`src/rtl/ram_access_scheduler_pkg.sv`:
```
// Shared encodings for the RAM access scheduler: booleans, access sizes,
// arbiter states and the helpers that size and extend byte-serial accesses.
package ram_access_scheduler_pkg;

  localparam logic TRUE  = 1'b1;
  localparam logic FALSE = 1'b0;

  localparam logic [1:0] SIZE_B = 2'b00;
  localparam logic [1:0] SIZE_H = 2'b01;
  localparam logic [1:0] SIZE_W = 2'b10;

  typedef enum logic [1:0] {
    MS_IDLE  = 2'd0,
    MS_FETCH = 2'd1,
    MS_LOAD  = 2'd2,
    MS_STORE = 2'd3
  } ms_state_e;

  // The unused encoding 2'b11 is treated as a word.
  function automatic logic [2:0] size_bytes(input logic [1:0] size);
    case (size)
      SIZE_B:  return 3'd1;
      SIZE_H:  return 3'd2;
      default: return 3'd4;
    endcase
  endfunction

  function automatic logic [31:0] extend_data(input logic [31:0] raw,
                                              input logic [1:0]  size,
                                              input logic        sgn);
    case (size)
      SIZE_B:  return {{24{sgn & raw[7]}}, raw[7:0]};
      SIZE_H:  return {{16{sgn & raw[15]}}, raw[15:0]};
      default: return raw;
    endcase
  endfunction

endpackage

```
`src/rtl/ram_byte_sequencer.sv`:
```
// Byte-serial engine for the single RAM port: walks base..base+N-1, assembles
// or emits bytes little-endian, and re-synchronises the read pipe after a stall.
module ram_byte_sequencer
  import ram_access_scheduler_pkg::*;
#(
  parameter int ADDR_WIDTH = 17
) (
  input  logic                  clk_in,
  input  logic                  rst_in,
  input  logic                  rdy_in,
  input  logic                  i_start,
  input  logic                  i_abort,
  input  logic                  i_rw,
  input  logic [1:0]            i_size,
  input  logic                  i_signed,
  input  logic [ADDR_WIDTH-1:0] i_base,
  input  logic [31:0]           i_wdata,
  input  logic [7:0]            i_mem_din,
  output logic                  o_mem_wr,
  output logic [ADDR_WIDTH-1:0] o_mem_a,
  output logic [7:0]            o_mem_dout,
  output logic                  o_done,
  output logic [31:0]           o_rdata
);

  logic                  r_active;
  logic                  r_stalled;
  logic [2:0]            r_issue;
  logic [2:0]            r_cap;
  logic                  r_p1;
  logic                  r_p2;
  logic [31:0]           r_buf;
  logic                  r_mem_wr;
  logic [ADDR_WIDTH-1:0] r_mem_a;
  logic [7:0]            r_mem_dout;

  logic [2:0]            w_n;
  logic [2:0]            w_cap_inc;
  logic [31:0]           w_asm;
  logic [7:0]            w_wbyte;
  logic                  w_replay;
  logic                  w_last;

  assign w_n       = size_bytes(i_size);
  assign w_cap_inc = r_cap + 3'd1;
  assign w_asm     = r_buf | ({24'd0, i_mem_din} << {r_cap[1:0], 3'b000});
  assign w_wbyte   = 8'(i_wdata >> {r_issue[1:0], 3'b000});
  // After a stall the read pipe is stale, so the bus re-presents the oldest
  // byte not yet captured; writes simply repeat the byte already on the bus.
  assign w_replay  = r_active & r_stalled & rdy_in & ~i_rw;
  assign w_last    = i_rw ? (r_issue >= w_n) : (r_p2 & (w_cap_inc == w_n));

  assign o_done     = rdy_in & ~i_abort & ~i_start & r_active & ~r_stalled & w_last;
  assign o_rdata    = extend_data(w_asm, i_size, i_signed);
  assign o_mem_wr   = r_mem_wr & rdy_in;
  assign o_mem_a    = w_replay ? (i_base + ADDR_WIDTH'(r_cap)) : r_mem_a;
  assign o_mem_dout = r_mem_dout;

  always_ff @(posedge clk_in) begin
    if (rst_in) begin
      r_active   <= FALSE;
      r_stalled  <= FALSE;
      r_issue    <= 3'd0;
      r_cap      <= 3'd0;
      r_p1       <= FALSE;
      r_p2       <= FALSE;
      r_buf      <= 32'd0;
      r_mem_wr   <= FALSE;
      r_mem_a    <= '0;
      r_mem_dout <= 8'd0;
    end else if (!rdy_in) begin
      if (r_active) r_stalled <= TRUE;
    end else if (i_abort) begin
      r_active  <= FALSE;
      r_stalled <= FALSE;
      r_p1      <= FALSE;
      r_p2      <= FALSE;
      r_mem_wr  <= FALSE;
    end else if (i_start) begin
      r_active   <= TRUE;
      r_stalled  <= FALSE;
      r_cap      <= 3'd0;
      r_issue    <= 3'd1;
      r_p1       <= ~i_rw;
      r_p2       <= FALSE;
      r_buf      <= 32'd0;
      r_mem_a    <= i_base;
      r_mem_wr   <= i_rw;
      r_mem_dout <= i_wdata[7:0];
    end else if (r_active) begin
      if (i_rw) begin
        if (r_stalled) begin
          r_stalled <= FALSE;
        end else if (r_issue < w_n) begin
          r_mem_a    <= i_base + ADDR_WIDTH'(r_issue);
          r_mem_dout <= w_wbyte;
          r_issue    <= r_issue + 3'd1;
        end else begin
          r_mem_wr <= FALSE;
          r_active <= FALSE;
        end
      end else if (r_stalled) begin
        // The replayed address counts as issued on this edge.
        r_stalled <= FALSE;
        r_p2      <= TRUE;
        if (w_cap_inc < w_n) begin
          r_mem_a <= i_base + ADDR_WIDTH'(w_cap_inc);
          r_issue <= w_cap_inc + 3'd1;
          r_p1    <= TRUE;
        end else begin
          r_mem_a <= i_base + ADDR_WIDTH'(r_cap);
          r_issue <= w_n;
          r_p1    <= FALSE;
        end
      end else begin
        if (r_p2) begin
          r_buf <= w_asm;
          r_cap <= w_cap_inc;
          if (w_cap_inc == w_n) r_active <= FALSE;
        end
        r_p2 <= r_p1;
        if (r_issue < w_n) begin
          r_mem_a <= i_base + ADDR_WIDTH'(r_issue);
          r_issue <= r_issue + 3'd1;
          r_p1    <= TRUE;
        end else begin
          r_p1 <= FALSE;
        end
      end
    end
  end

endmodule

```
`src/rtl/ram_access_scheduler.sv`:
```
// Arbiter for the byte-wide RAM port: grants store > load > fetch, drives the
// byte sequencer, and routes done/data back, flushing reads on rollback.
module ram_access_scheduler
  import ram_access_scheduler_pkg::*;
#(
  parameter int ADDR_WIDTH = 17
) (
  input  logic                  clk_in,
  input  logic                  rst_in,
  input  logic                  rdy_in,
  input  logic                  rollback,
  output logic                  mem_wr,
  output logic [ADDR_WIDTH-1:0] mem_a,
  output logic [7:0]            mem_dout,
  input  logic [7:0]            mem_din,
  input  logic                  if_req,
  input  logic [31:0]           if_addr,
  output logic                  if_done,
  output logic [31:0]           if_data,
  input  logic                  ld_req,
  input  logic [31:0]           ld_addr,
  input  logic [1:0]            ld_size,
  input  logic                  ld_signed,
  output logic                  ld_done,
  output logic [31:0]           ld_data,
  input  logic                  st_req,
  input  logic [31:0]           st_addr,
  input  logic [1:0]            st_size,
  input  logic [31:0]           st_data,
  output logic                  st_done,
  output logic                  is_idle,
  output logic [1:0]            o_dbg_state
);

  ms_state_e             r_state;
  logic                  r_start;
  logic                  r_rw;
  logic [1:0]            r_size;
  logic                  r_signed;
  logic [ADDR_WIDTH-1:0] r_base;
  logic [31:0]           r_wdata;
  logic                  r_if_done;
  logic                  r_ld_done;
  logic                  r_st_done;
  logic [31:0]           r_if_data;
  logic [31:0]           r_ld_data;

  logic                  w_seq_done;
  logic [31:0]           w_seq_rdata;
  logic                  w_abort;
  logic                  w_unused_addr;

  // Only reads are flushed; a store that has been granted always completes.
  assign w_abort = rdy_in & rollback & ((r_state == MS_FETCH) | (r_state == MS_LOAD));
  assign w_unused_addr = ^{if_addr[31:ADDR_WIDTH], ld_addr[31:ADDR_WIDTH], st_addr[31:ADDR_WIDTH]};

  ram_byte_sequencer #(
    .ADDR_WIDTH(ADDR_WIDTH)
  ) u_seq (
    .clk_in     (clk_in),
    .rst_in     (rst_in),
    .rdy_in     (rdy_in),
    .i_start    (r_start),
    .i_abort    (w_abort),
    .i_rw       (r_rw),
    .i_size     (r_size),
    .i_signed   (r_signed),
    .i_base     (r_base),
    .i_wdata    (r_wdata),
    .i_mem_din  (mem_din),
    .o_mem_wr   (mem_wr),
    .o_mem_a    (mem_a),
    .o_mem_dout (mem_dout),
    .o_done     (w_seq_done),
    .o_rdata    (w_seq_rdata)
  );

  always_ff @(posedge clk_in) begin
    if (rst_in) begin
      r_state   <= MS_IDLE;
      r_start   <= FALSE;
      r_rw      <= FALSE;
      r_size    <= SIZE_W;
      r_signed  <= FALSE;
      r_base    <= '0;
      r_wdata   <= 32'd0;
      r_if_done <= FALSE;
      r_ld_done <= FALSE;
      r_st_done <= FALSE;
      r_if_data <= 32'd0;
      r_ld_data <= 32'd0;
    end else if (rdy_in) begin
      r_start   <= FALSE;
      r_if_done <= FALSE;
      r_ld_done <= FALSE;
      r_st_done <= FALSE;
      case (r_state)
        MS_IDLE: begin
          if (st_req) begin
            r_state  <= MS_STORE;
            r_start  <= TRUE;
            r_rw     <= TRUE;
            r_size   <= st_size;
            r_signed <= FALSE;
            r_base   <= st_addr[ADDR_WIDTH-1:0];
            r_wdata  <= st_data;
          end else if (!rollback && ld_req) begin
            r_state  <= MS_LOAD;
            r_start  <= TRUE;
            r_rw     <= FALSE;
            r_size   <= ld_size;
            r_signed <= ld_signed;
            r_base   <= ld_addr[ADDR_WIDTH-1:0];
          end else if (!rollback && if_req) begin
            r_state  <= MS_FETCH;
            r_start  <= TRUE;
            r_rw     <= FALSE;
            r_size   <= SIZE_W;
            r_signed <= FALSE;
            r_base   <= if_addr[ADDR_WIDTH-1:0];
          end
        end
        MS_FETCH, MS_LOAD: begin
          if (rollback) begin
            r_state <= MS_IDLE;
          end else if (w_seq_done) begin
            r_state <= MS_IDLE;
            if (r_state == MS_FETCH) begin
              r_if_done <= TRUE;
              r_if_data <= w_seq_rdata;
            end else begin
              r_ld_done <= TRUE;
              r_ld_data <= w_seq_rdata;
            end
          end
        end
        MS_STORE: begin
          if (w_seq_done) begin
            r_state   <= MS_IDLE;
            r_st_done <= TRUE;
          end
        end
        default: r_state <= MS_IDLE;
      endcase
    end
  end

  assign if_done     = r_if_done;
  assign if_data     = r_if_data;
  assign ld_done     = r_ld_done;
  assign ld_data     = r_ld_data;
  assign st_done     = r_st_done;
  assign is_idle     = (r_state == MS_IDLE);
  assign o_dbg_state = r_state;

endmodule

```
`config.mk`:
```
export PLATFORM = ihp-sg13g2
export DESIGN_NAME = ram_access_scheduler
export DESIGN_NICKNAME = d
export VERILOG_FILES = /design/src/rtl/ram_access_scheduler_pkg.sv /design/src/rtl/ram_byte_sequencer.sv /design/src/rtl/ram_access_scheduler.sv
export SDC_FILE = /design/constraint.sdc
export NUM_CORES = 1
export LEC_CHECK = 0
export ABC_CLOCK_PERIOD_IN_PS = 2000
export BUFFER_PORTS_ARGS = -buffer_cell sg13g2_buf_4
export CAP_MARGIN = 20
export CORE_MARGIN = 17
export CORE_UTILIZATION = 55
export DETAILED_ROUTE_END_ITERATION = 10
export PLACE_DENSITY_LB_ADDON = 0.15
export SLEW_MARGIN = 10
export SYNTH_ARGS = -nofsm -noshare
export SYNTH_HDL_FRONTEND = slang
export SYNTH_HIERARCHICAL = 1
export SYNTH_SLANG_ARGS = --single-unit
```
`constraint.sdc`:
```
create_clock -name clk_in -period 2 [get_ports clk_in]
set_clock_uncertainty 0.05 [all_clocks]
set_input_delay 0.1 -clock clk_in [delete_from_list [all_inputs] [get_ports clk_in]]
set_output_delay 0.1 -clock clk_in [all_outputs]
set_load 0.03 [all_outputs]
```
# Word-level counts from Yosys, hierarchy flattened
# Cells that the tools add are included.
[classes]
n_addsub = 6
magnitude_cmp = 3
n_eq_ne = 12
shift = 2
mux = 95
bitwise_logic = 22
n_reduce_logical = 25
[op_table]
columns = ["operator", "count"]
rows = [
  ["17-bit 2-to-1 mux", 11],
  ["32-bit 2-to-1 mux", 5],
  ["32-bit case mux with 2 select lines", 1],
  ["17-bit by 3-bit adder with 17-bit output", 3],
  ["1-bit 2-to-1 mux", 51],
  ["8-bit 2-to-1 mux", 5],
  ["3-bit 2-to-1 mux", 12],
  ["32-bit bitwise OR", 1],
  ["8-bit by 5-bit left shift with 32-bit output", 1],
  ["32-bit by 5-bit right shift with 8-bit output", 1],
  ["2-bit 2-to-1 mux", 8],
  ["5-bit AND reduction", 3],
  ["1-bit AND", 14],
  ["6-bit AND reduction", 2],
  ["2-bit nonzero test", 5],
  ["3-bit by 1-bit adder with 3-bit output (second input constant)", 3],
  ["3-bit by 2-bit != test with 1-bit output (second input constant)", 3],
  ["3-bit AND reduction", 3],
  ["3-bit nonzero test", 3],
  ["3-bit < comparator", 2],
  ["1-bit inverter", 6],
  ["2-bit case mux with 3 select lines", 1],
  ["3-bit case mux with 2 select lines", 1],
  ["2-bit by 1-bit equality test with 1-bit output (second input constant)", 2],
  ["13 further kinds", 18],
]
[totals]
register_bits = 191
input_bits = 148
out_inout_bits = 96
elab_cells = 187

# Logic depth before layout (Yosys ltp)
# Gate-level depths: netlist of the first run.
[depth]
depth_word = 12
ltp_mapped = 14
ltp_nobuf = 10

# Hierarchy
# Netlist of the first run, hierarchy kept.
[by_module_without_submodules]
columns = ["module", "n_inst", "cells_per_inst", "area_each_um2", "seq_area_each_um2"]
rows = [
  ["ram_access_scheduler", 1, 627, 10541.6, 6025.6],
  ["ram_byte_sequencer", 1, 772, 9931.4, 3331.2],
]

# Least setup slack after synthesis of the first run
# No wires, ideal clock.
[synth_timing]
path_type = "reg2reg"
from = "reg u_seq.r_issue[0]"
to = "reg r_if_data[22], in the netlist if_data[22]"
setup_time_ps = 126
arrival_ps = 1584
required_ps = 1824
path_slack_ps = 240
path_stages_with_launch = 15
n_path_buf = 4
synth_period_minus_slack_ps = 1760
path_cell_list = "dfrbpq_1 -> buf_2 -> nand2b_1 -> a21oi_1 -> or2_1 -> buf_2 -> and2_1 -> o21ai_1 -> nor2_1 -> nand2_1 -> or3_1 -> buf_1 -> buf_2 -> nand2_1 -> a21oi_1"
[synth_via]
elab_chain_len = 4
[synth_rtl]
columns = ["item", "line_no", "source"]
rows = [
  ["start, declared", "ram_byte_sequencer.sv:28", "logic [2:0] r_issue;"],
  ["start signal, assigned", "ram_byte_sequencer.sv:97", "r_issue <= r_issue + 3'd1;"],
  ["start signal, assigned", "ram_byte_sequencer.sv:108", "r_issue <= w_cap_inc + 3'd1;"],
  ["start signal, assigned", "ram_byte_sequencer.sv:112", "r_issue <= w_n;"],
  ["3-bit >= comparator", "ram_byte_sequencer.sv:51", "assign w_last = i_rw ? (r_issue >= w_n) : (r_p2 & (w_cap_inc == w_n));"],
  ["1-bit 2-to-1 mux", "ram_byte_sequencer.sv:51", ""],
  ["1-bit AND", "ram_byte_sequencer.sv:53", "assign o_done = rdy_in & ~i_abort & ~i_start & r_active & ~r_stalled & w_last;"],
  ["net w_seq_done", "ram_access_scheduler.sv:48", "logic w_seq_done;"],
  ["5-bit AND reduction (no source line)", "n/a", ""],
  ["end signal, assigned", "ram_access_scheduler.sv:130", "r_if_data <= w_seq_rdata;"],
  ["end, declared", "ram_access_scheduler.sv:45", "logic [31:0] r_if_data;"],
]
# The timed path passes the listed nets, and every way through them passes these cells.
# A chain may end at the register's enable or synchronous reset.

# Worst setup path in the final report of the first run
[layout_timing]
from = "reg r_base[0]"
to = "out mem_a[8]"
[layout_via]
elab_chain_len = 2
[layout_rtl]
columns = ["item", "line_no", "source"]
rows = [
  ["start, declared", "ram_access_scheduler.sv:40", "logic [ADDR_WIDTH-1:0] r_base;"],
  ["start signal, assigned", "ram_access_scheduler.sv:105", "r_base <= st_addr[ADDR_WIDTH-1:0];"],
  ["start signal, assigned", "ram_access_scheduler.sv:113", "r_base <= ld_addr[ADDR_WIDTH-1:0];"],
  ["start signal, assigned", "ram_access_scheduler.sv:120", "r_base <= if_addr[ADDR_WIDTH-1:0];"],
  ["17-bit by 3-bit adder with 17-bit output", "ram_byte_sequencer.sv:56", "assign o_mem_a = w_replay ? (i_base + ADDR_WIDTH'(r_cap)) : r_mem_a;"],
  ["17-bit 2-to-1 mux", "ram_byte_sequencer.sv:56", ""],
  ["end, declared", "ram_access_scheduler.sv:13", "output logic [ADDR_WIDTH-1:0] mem_a,"],
]
# No other way between the ends.

==> impl_metrics.toml, run 1 <==
[setup_path]
critPathBufInv = 4
cpLargestDelayFamily = "buffers and inverters"
cp.depth = 10
endpoint_kind = "primary output"
path_max_fanout = 7
max_stage_delay_ps = 230
cp_common_cell = "buf_4"
crit_chain = "buf_8 -> a22oi_1 -> o21ai_1 -> nand2_2 -> buf_4 -> buf_4 -> nor2_1 -> xnor2_1 -> o21ai_1 -> buf_4"
slowest_stage = "dfrbpq_2"
crit_required_ps = 1850
crit_type = "register to primary output"
cp-start-kind = "register"
r2r_cells = 9
cp.arrival_ps = 1730

[sta]
worst_slew_pin_slew_ps = 496
slew_headroom_pct = 80.2
clock.fmax_ghz = 0.532
setup_ws_ps = 119
hold_viol = 0
fanout_violations = 1
drv_slew = 0
min_period_over_period_pct = 94.0
min_period_ps = 1880
finalSetupViolCount = 0

[route]
wl_metal4_um = 3060
firstDrtPassIters = 5
drc = 0
vias_per_cell = 5.98
wl_metal2_um = 25500
route.vias.total = 11609
ant_nets = 0
wl_metal3_um = 21100
drt_iter0_drc = 902
routedWlPerCell_um = 25.6
routed_wl_um = 49700

[die]
taps = 0
num_rows = 50
start_util_pct = 56.3
coreArea_um2 = 36400
die_height_um = 227
die_w_um = 227
ioPinCount = 244
die_area_um2 = 51500

[placement]
dpl.cell_count = 1815
place_ws_ps = 54.6
portBuffers = 198
place.gp.congestion = 0.533
dpl.hpwl_um = 38100

[synthesis]
seq_area_frac_synth_pct = 45.7
syn_inst = 1399
synth_cell_types = 37
ys_ff_latch = 191
syn_area_per_cell_um2 = 14.6
synth_ff_type = "dfrbpq_1"
synth_area_um2 = 20500
yosys_warnings = 4

[cts]
clkLatencyLatePin_ps = 370
cts_buffer_depth = 3
clock_sinks = 191
ctsHtreeMaxLevel = 5
cts_buffers = 49
clock-root-buffer = "buf_8"
cts_tree = "built"
clk_pin_slew_ps = 30

[cells_and_area]
layoutNonFillerInstCount = 1940
multi_input_area_um2 = 9600
synthToLayoutAreaGrowth_pct = 33.3
drive_above_1_share_pct = 15.0
regArea_um2 = 9370
layout_commonest_cell = "nand2_1"
finalNetCount = 2089
num-fill-cells = 1643
final_cell_mix = "nand2_1, a21oi_1, buf_4"
n_antenna_cell = 0

[global_routing]
grt_overflow = 0
grtUsageTotal_pct = 12.6
grt_pass1_wl_um = 77200
grt_pass1_vias = 11409
grt_max_degree = 17
antenna_found_initial = 0

[flow_run]
maxCapViolations = 0

[pwr]
vdd_drop_max_uv = 8290
power_density_nw_per_um2 = 359
power.leakage_nw = 758

[hold_path]
holdCritPathClass = "input port to register"
hold_depth = 4

[run_status]
violations = "max-fanout violations"
status = "finished with violations"
## metal layers
metal | vias up | part of all wire, % | GRT usage (%)
Metal1 | 5784 | - | -
Metal2 | 5314 | 51 | 32.3
Metal3 | 507 | 42 | 19.2
Metal4 | 4 | 6.1 | 0.577
Metal5 | - | 0.044 | 0
## final timing paths
kind	end	from	slack, ps
hold / removal	r_base[1]$_SDFFE_PP0P_	st_addr[1]	10
hold reg to reg	u_seq/r_buf[24]$_SDFFE_PP0P_	u_seq/r_buf[24]$_SDFFE_PP0P_	230
setup / recovery	mem_a[8]	r_base[0]$_SDFFE_PP0P_	120
setup reg to reg	u_seq/r_buf[31]$_SDFFE_PP0P_	r_start$_SDFFE_PP0P_	160
## tightest hold or removal path, delay by kind of cell
kind	cells	cell delay [ps]
and+or+nand+nor	2	130
muxes	1	120
buffers and inverters	1	60
## flip-flops by register name, summed over array words and instances (netlist names), 2 cells and up
name	count
u_seq/r_issue	3
r_size	2
u_seq/r_cap	3
r_base	17
ld_data	32
u_seq/r_mem_a	17
r_wdata	32
u_seq/r_buf	32
o_dbg_state	2
u_seq/o_mem_dout	8
if_data	32
## per-stage QoR
step	TNS (ps)	power, mW	cell area (µm²)	util [%]	hold slack (ps)
4_1_cts	0	9.81	27100	74.6	1.77
5_1_grt	-4.35	10.1	27300	75.0	2.37
3_3_place_gp	0	6.17	24600	67.7	221
2_1_floorplan	0	5.92	21800	-	156
6_report	0	9.81	27300	75.0	14.2
3_5_place_dp	0	6.19	24600	67.7	224
## cell families after synthesis
logic type                share of synthesized area (%)
and+or+nand+nor                                    24.9
AOI/OAI and AO/OA                                  17.1
DFF                                                45.7
buffers and inverters                              7.46
xor gates and xnor gates                           2.34
muxes                                              2.48
other                                            0.0709
## area by class of cell
cell class	instances	area share, %
inverters	29	0.578
flip-flops and latches	191	34.3
repair buffers	442	19.3
clock buffers	49	5.51
clock inverters	1	0.0199
multi-input cells	1037	35.2
tie cells	191	5.08
## report_power, final
part | switching [mW] | total, mW | internal (mW)
Sequential | 0.0653 | 5.37 | 5.31
Clock | 1.19 | 3.56 | 2.37
Combinational | 0.482 | 0.880 | 0.397
## cells in the mapped netlist (6+ instances only)
master    instances  area, µm²
nor3_1           66        599
buf_1            91        660
and4_1           12        174
nand2b_1         14        127
inv_1            29        158
or2_1            11       99.8
o21ai_1         106        962
nor2_1          135        980
nor2_2            6       65.3
and3_1            7       88.9
a22oi_1          18        195
and2_1           16        145
mux2_1           28        508
a21oi_1         201       1820
a21o_1           18        229
nand2_1         252       1830
nor2b_1          33        299
nor4_1           27        294
dfrbpq_1        191       9360
buf_8            10        236
nand3_1          13        118
buf_2            34        308
nand4_1           6       65.3
a221oi_1         19        276
xnor2_1          28        406
## timing repair
item                                    in CTS  in global routing
gates resized for setup                      2                 17
hold buffers                                58                  0
pin swaps                                    2                  8
setup buffers                                3                 14
endpoints found under the hold margin       75                  0
endpoints found under the setup margin      13                 75
(Power assumes the default switching activity.)
==> run 2: changes to the inputs <==
ABC_AREA = 1   (was default)
ABC_CLOCK_PERIOD_IN_PS = 2200   (was 2000)
clock period = 2.2 ns   (was 2 ns; I/O delays follow)
==> run 2 against run 1 <==
  * The flow still finishes with violations (max-fanout violations)
  * Die area increased by 0.32%
  * Power shrank 6.9%
  * Synthesized cell count is 9.4% higher
  * Critical path depth decreased by 1
  * Sequential power fell by 7.6%
  * Wire length shrank 1.5%
  * Clock power fell by 9.6%
  * Sequential share of layout area fell by 0.53 points
  * Register-to-register slack gained 50 ps
  * Global-route usage shrank 0.14 points
  * Synthesized area up 0.37%
  * Highest routed layer is now Metal4
==> impl_metrics.toml, run 2 <==
[synthesis]
synth_compound_area_share_pct = 22.1
synth_cell_types = 32
post-synth-top-area-cell = "dfrbpq_1"
synth_xor_area_share_pct = 1.06
yosys.area_share.simple_pct = 20.0
ys_top_cells_by_count = "o21ai_1, a21oi_1, nand2_1, inv_1, dfrbpq_1"
synth_ff_type = "dfrbpq_1"
yosysMostFrequentCell = "o21ai_1"
synth_area_um2 = 20500
yosys_warnings = 4
syn_area_per_cell_um2 = 13.4
synth.mux.area_fraction_pct = 0.265
syn_inst = 1531
seq_area_frac_synth_pct = 45.5
ys_top_cells_by_area = "dfrbpq_1, o21ai_1, a21oi_1"
synth_top_area_share_pct = 45.5
ys_ff_latch = 191
synth_comb_area_leader = "compound AO/OA/AOI/OAI gates"

[pwr]
power.leakage_nw = 748
vdd_drop_max_uv = 13100
fin_total_pwr_mw = 9.14
power_density_nw_per_um2 = 330

[setup_path]
max_stage_delay_ps = 260
slowest_stage = "dfrbpq_1"
cp.arrival_ps = 1890
crit_required_ps = 2040
critPathBufInv = 2
crit_chain = "nand2_1 -> nor2_1 -> inv_1 -> nor3_1 -> nand4_1 -> nand2_1 -> a21oi_1 -> a21o_1 -> buf_4"
endpoint_kind = "primary output"
cp-start-kind = "register"
crit_type = "register to primary output"
path_max_fanout = 7
cp_common_cell = "nand2_1"
cpLargestDelayFamily = "simple AND/OR/NAND/NOR gates"

[cells_and_area]
finalNetCount = 2248
regArea_um2 = 9360
num-fill-cells = 1629
n_antenna_cell = 0
layout_commonest_cell = "o21ai_1"
fin_util_pct = 76.0
drive_above_1_share_pct = 14.5
synthToLayoutAreaGrowth_pct = 34.9
multi_input_area_um2 = 8950
final_cell_mix = "o21ai_1, a21oi_1, buf_4"

[die]
coreArea_um2 = 36500
start_util_pct = 56.3
taps = 0
die_area_um2 = 51700
die_w_um = 227
ioPinCount = 244
num_rows = 50
die_height_um = 227

[placement]
place_ws_ps = 177
place.gp.congestion = 0.577
dpl.hpwl_um = 36900
portBuffers = 198

[flow_run]
maxCapViolations = 0

[cts]
clock_sinks = 191
cts_buffer_depth = 3
cts_buffers = 49
ctsHtreeMaxLevel = 5
clkLatencyLatePin_ps = 370
clock-root-buffer = "buf_8"
clk_pin_slew_ps = 30
cts_tree = "built"

[route]
routed_wl_um = 48900
vias_per_cell = 5.69
route.vias.total = 11951
top_layer = "Metal4"
wl_metal2_um = 25300
firstDrtPassIters = 5
drc = 0
wl_metal3_um = 21000
drt_iter0_drc = 791
wl_metal4_um = 2670
routedWlPerCell_um = 23.3
ant_nets = 0

[hold_path]
holdCritPathClass = "input port to register"

[sta]
drv_slew = 0
hold_viol = 0
worst_slew_pin_slew_ps = 413
min_period_ps = 2050
slew_headroom_pct = 83.5
grt_setup_unrepaired = "no"
clock.fmax_ghz = 0.489
final.setup.tns_ps = 0
fanout_violations = 1
whs_ps = 13.4
finalSetupViolCount = 0
min_period_over_period_pct = 93.0
setup_ws_ps = 155

[global_routing]
grt_overflow = 0
grtUsageTotal_pct = 12.5
grt_pass1_wl_um = 77600
antenna_found_initial = 0
grt_pass1_vias = 11829
grt_max_degree = 17

[run_status]
violations = "max-fanout violations"
status = "finished with violations"
[run 2: cell count changes after synthesis, sizes merged, moves of 27 or more]
cell	change
nand2	-48
a21oi	+32
buf	-38
o21ai	+133
inv	+180
nor3	-44
nand3	+77
nor2b	-27
[run 2: stage by stage]
step | instances | cell area (µm²)
after floorplan | 1720 | 21900
after global placement | 1971 | 25000
after detailed placement | 1971 | 25000
after CTS | 2090 | 27600
after global routing | 2099 | 27700
final | 2099 | 27700
[run 2: repair_timing]
item	in CTS	in global routing
hold endpoints to repair	59	0
pin swaps	0	6
setup buffers	1	9
hold buffers	68	0
endpoints found under the setup margin	1	73
gates resized for setup	0	9
[run 2: tightest hold or removal path, delay by kind of cell]
family | cells | cell delay (ps)
and+or+nand+nor | 2 | 130
AOI/OAI and AO/OA | 1 | 100
buffers and inverters | 1 | 60
[run 2: logic make-up after synthesis]
kind of cell           after synthesis
XOR/XNOR                            15
other                                2
multiplexers                         3
AO/OA/AOI/OAI                      493
buffers and inverters              311
AND/OR/NAND/NOR                    516
flip-flops                         191
[run 2: worst paths after layout]
check	start	endpoint	slack [ps]	cells past startpoint
max	r_base[9]$_SDFFE_PP0P_	mem_a[15]	150	9
max reg2reg	u_seq/r_cap[0]$_SDFFE_PP0P_	if_data[18]$_SDFFE_PP0P_	210	16
min	st_size[0]	r_size[0]$_SDFFE_PP0P_	10	4
min reg2reg	if_data[19]$_SDFFE_PP0P_	if_data[19]$_SDFFE_PP0P_	240	2
[run 2: metal layers]
metal,vias up,GRT usage (%)
Metal1,6113,-
Metal4,0,0.371
Metal3,494,19.2
Metal5,-,0
Metal2,5344,31.8
[run 2: cell type report]
| cell class | count | area share [%] |
|---|---|---|
| flip-flops and latches | 191 | 33.8 |
| multi-input cells | 1027 | 32.3 |
| repair buffers | 431 | 19.2 |
| clock buffers | 49 | 5.43 |
| tie cells | 191 | 5.00 |
| inverters | 209 | 4.25 |
| clock inverters | 1 | 0.0196 |
[run 2: power by group]
group / total (mW) / switching (mW) / internal [mW]
combinational: 0.957 / 0.557 / 0.400
sequential: 4.96 / 0.0835 / 4.88
clock: 3.22 / 1.06 / 2.16
==> run 3: changes to the inputs <==
BUFFER_PORTS_ARGS = -buffer_cell sg13g2_buf_1   (was -buffer_cell sg13g2_buf_4)
CORE_UTILIZATION = 47   (was 55)
==> run 3 against run 2 <==
  * Critical endpoint is now mem_a[16]
  * Count of clock-buffer cells in the layout is the same
  * The run still ends with max-fanout violations unresolved
  * Highest routed layer unchanged
  * Non-clock buffer count grew 8
  * Sequential power is essentially flat
  * Power shrank 0.27%
==> impl_metrics.toml, run 3 (synthesized netlist as in run 2, its figures left out) <==
[route]
firstDrtPassIters = 4
vias_per_cell = 5.53
route.vias.total = 11642
routed_wl_um = 47900
drc = 0
routedWlPerCell_um = 22.7
wl_metal3_um = 19700
drt_iter0_drc = 633
ant_nets = 0
wl_metal4_um = 1670
wl_metal2_um = 26500

[cts]
cts_tree = "built"
clock_sinks = 191
ctsHtreeMaxLevel = 5
cts_buffers = 49
clk_pin_slew_ps = 30
cts_buffer_depth = 3
clkLatencyLatePin_ps = 370
clock-root-buffer = "buf_8"

[global_routing]
grt_overflow = 0
grt_max_degree = 17
grt_pass1_wl_um = 75300
grt_pass1_vias = 11464
grtUsageTotal_pct = 10.7
antenna_found_initial = 0

[sta]
slew_headroom_pct = 82.9
finalSetupViolCount = 0
worst_slew_pin_slew_ps = 430
clock.fmax_ghz = 0.493
drv_slew = 0
setup_ws_ps = 171
min_period_ps = 2030
fanout_violations = 1
min_period_over_period_pct = 92.2
hold_viol = 0

[die]
coreArea_um2 = 42600
taps = 0
start_util_pct = 48.2
ioPinCount = 244
num_rows = 54
die_height_um = 243
die_area_um2 = 59100
die_w_um = 243

[cells_and_area]
synthToLayoutAreaGrowth_pct = 28.3
finalNetCount = 2256
n_antenna_cell = 0
regArea_um2 = 9360
multi_input_area_um2 = 8950
layout_commonest_cell = "buf_1"
final_cell_mix = "buf_1, o21ai_1, a21oi_1"
num-fill-cells = 2379
drive_above_1_share_pct = 5.08
layoutNonFillerInstCount = 2107

[placement]
dpl.hpwl_um = 37000
place_ws_ps = 144
place.gp.congestion = 0.577
portBuffers = 198
dpl.cell_count = 1977

[setup_path]
crit_required_ps = 2040
path_max_fanout = 7
cp-start-kind = "register"
crit_type = "register to primary output"
endpoint_kind = "primary output"
cp.arrival_ps = 1870

[run_status]
violations = "max-fanout violations"
status = "finished with violations"

[pwr]
vdd_drop_max_uv = 13000
power_density_nw_per_um2 = 346
power.leakage_nw = 1140

[flow_run]
maxCapViolations = 0

[hold_path]
holdCritPathClass = "input port to register"
[run 3: cell types whose count changed in the layout (fill, tap and decap cells not counted), sizes merged]
cell,change
dlygate4sd3,+5
buf,+3
[run 3: per-stage QoR]
| step | TNS, ps | total power, mW | hold slack, ps | area [µm²] | utilization (%) |
|---|---|---|---|---|---|
| 2_1_floorplan | 0 | 5.53 | 168 | 21900 | - |
| 3_3_place_gp | 0 | 5.75 | 223 | 23600 | 55.3 |
| 3_5_place_dp | 0 | 5.77 | 227 | 23600 | 55.3 |
| 4_1_cts | 0 | 9.15 | 36.0 | 26300 | 61.7 |
| 5_1_grt | -0.101 | 9.42 | 68.1 | 26400 | 61.8 |
| 6_report | 0 | 9.12 | 74.4 | 26400 | 61.8 |
[run 3: what timing repair did]
item                       CTS  global route
setup buffers                1             6
resized for setup            1            10
pin swaps                    0             3
hold buffers                73             0
setup endpoints to repair    2            47
hold endpoints to repair    54             0
[run 3: area by class of cell]
type	instances	area share, %
inverter	209	4.47
multi-input combinational	1027	34.0
timing repair buffer	439	15.1
tie	191	5.26
sequential	191	35.5
clock inverter	1	0.0207
clock buffer	49	5.71
[run 3: worst max-delay path, cell delays in order, from the launching register on]
cell      delay (ps)
dfrbpq_2         230
buf_2            110
nand2_1           50
inv_1             80
nand2_1           60
nand2_1           80
nand2_2           70
nand2_2           90
nand4_1          110
buf_4            110
inv_1             70
nand2_1           60
nand2_1           50
nand2_1           70
mux2_1           150
buf_2            120
[run 3: worst paths after layout]
check                                                  from                      endpoint  slack (ps)  cells after the start
worst max-delay path            u_seq/r_cap[0]$_SDFFE_PP0P_                     mem_a[16]         170                     15
worst min-delay path                             mem_din[1]  u_seq/r_buf[17]$_SDFFE_PP0P_          70                      5
worst max register to register  u_seq/r_cap[1]$_SDFFE_PP0P_      if_data[13]$_SDFFE_PP0P_         170                     16
worst min register to register     if_data[17]$_SDFFE_PP0P_      if_data[17]$_SDFFE_PP0P_         230                      2
[run 3: power breakdown]
| group | internal [mW] | switching (mW) | total, mW |
|---|---|---|---|
| logic | 0.338 | 0.547 | 0.885 |
| registers | 4.87 | 0.0769 | 4.95 |
| clock network | 2.16 | 1.12 | 3.28 |
| total | 7.37 | 1.74 | 9.12 |
[run 3: layer usage]
| metal | part of all wire [%] | global-route usage, % |
|---|---|---|
| Metal2 | 55 | 28.0 |
| Metal3 | 41 | 15.8 |
| Metal4 | 3.5 | 0.162 |
| Metal5 | 0 | 0 |
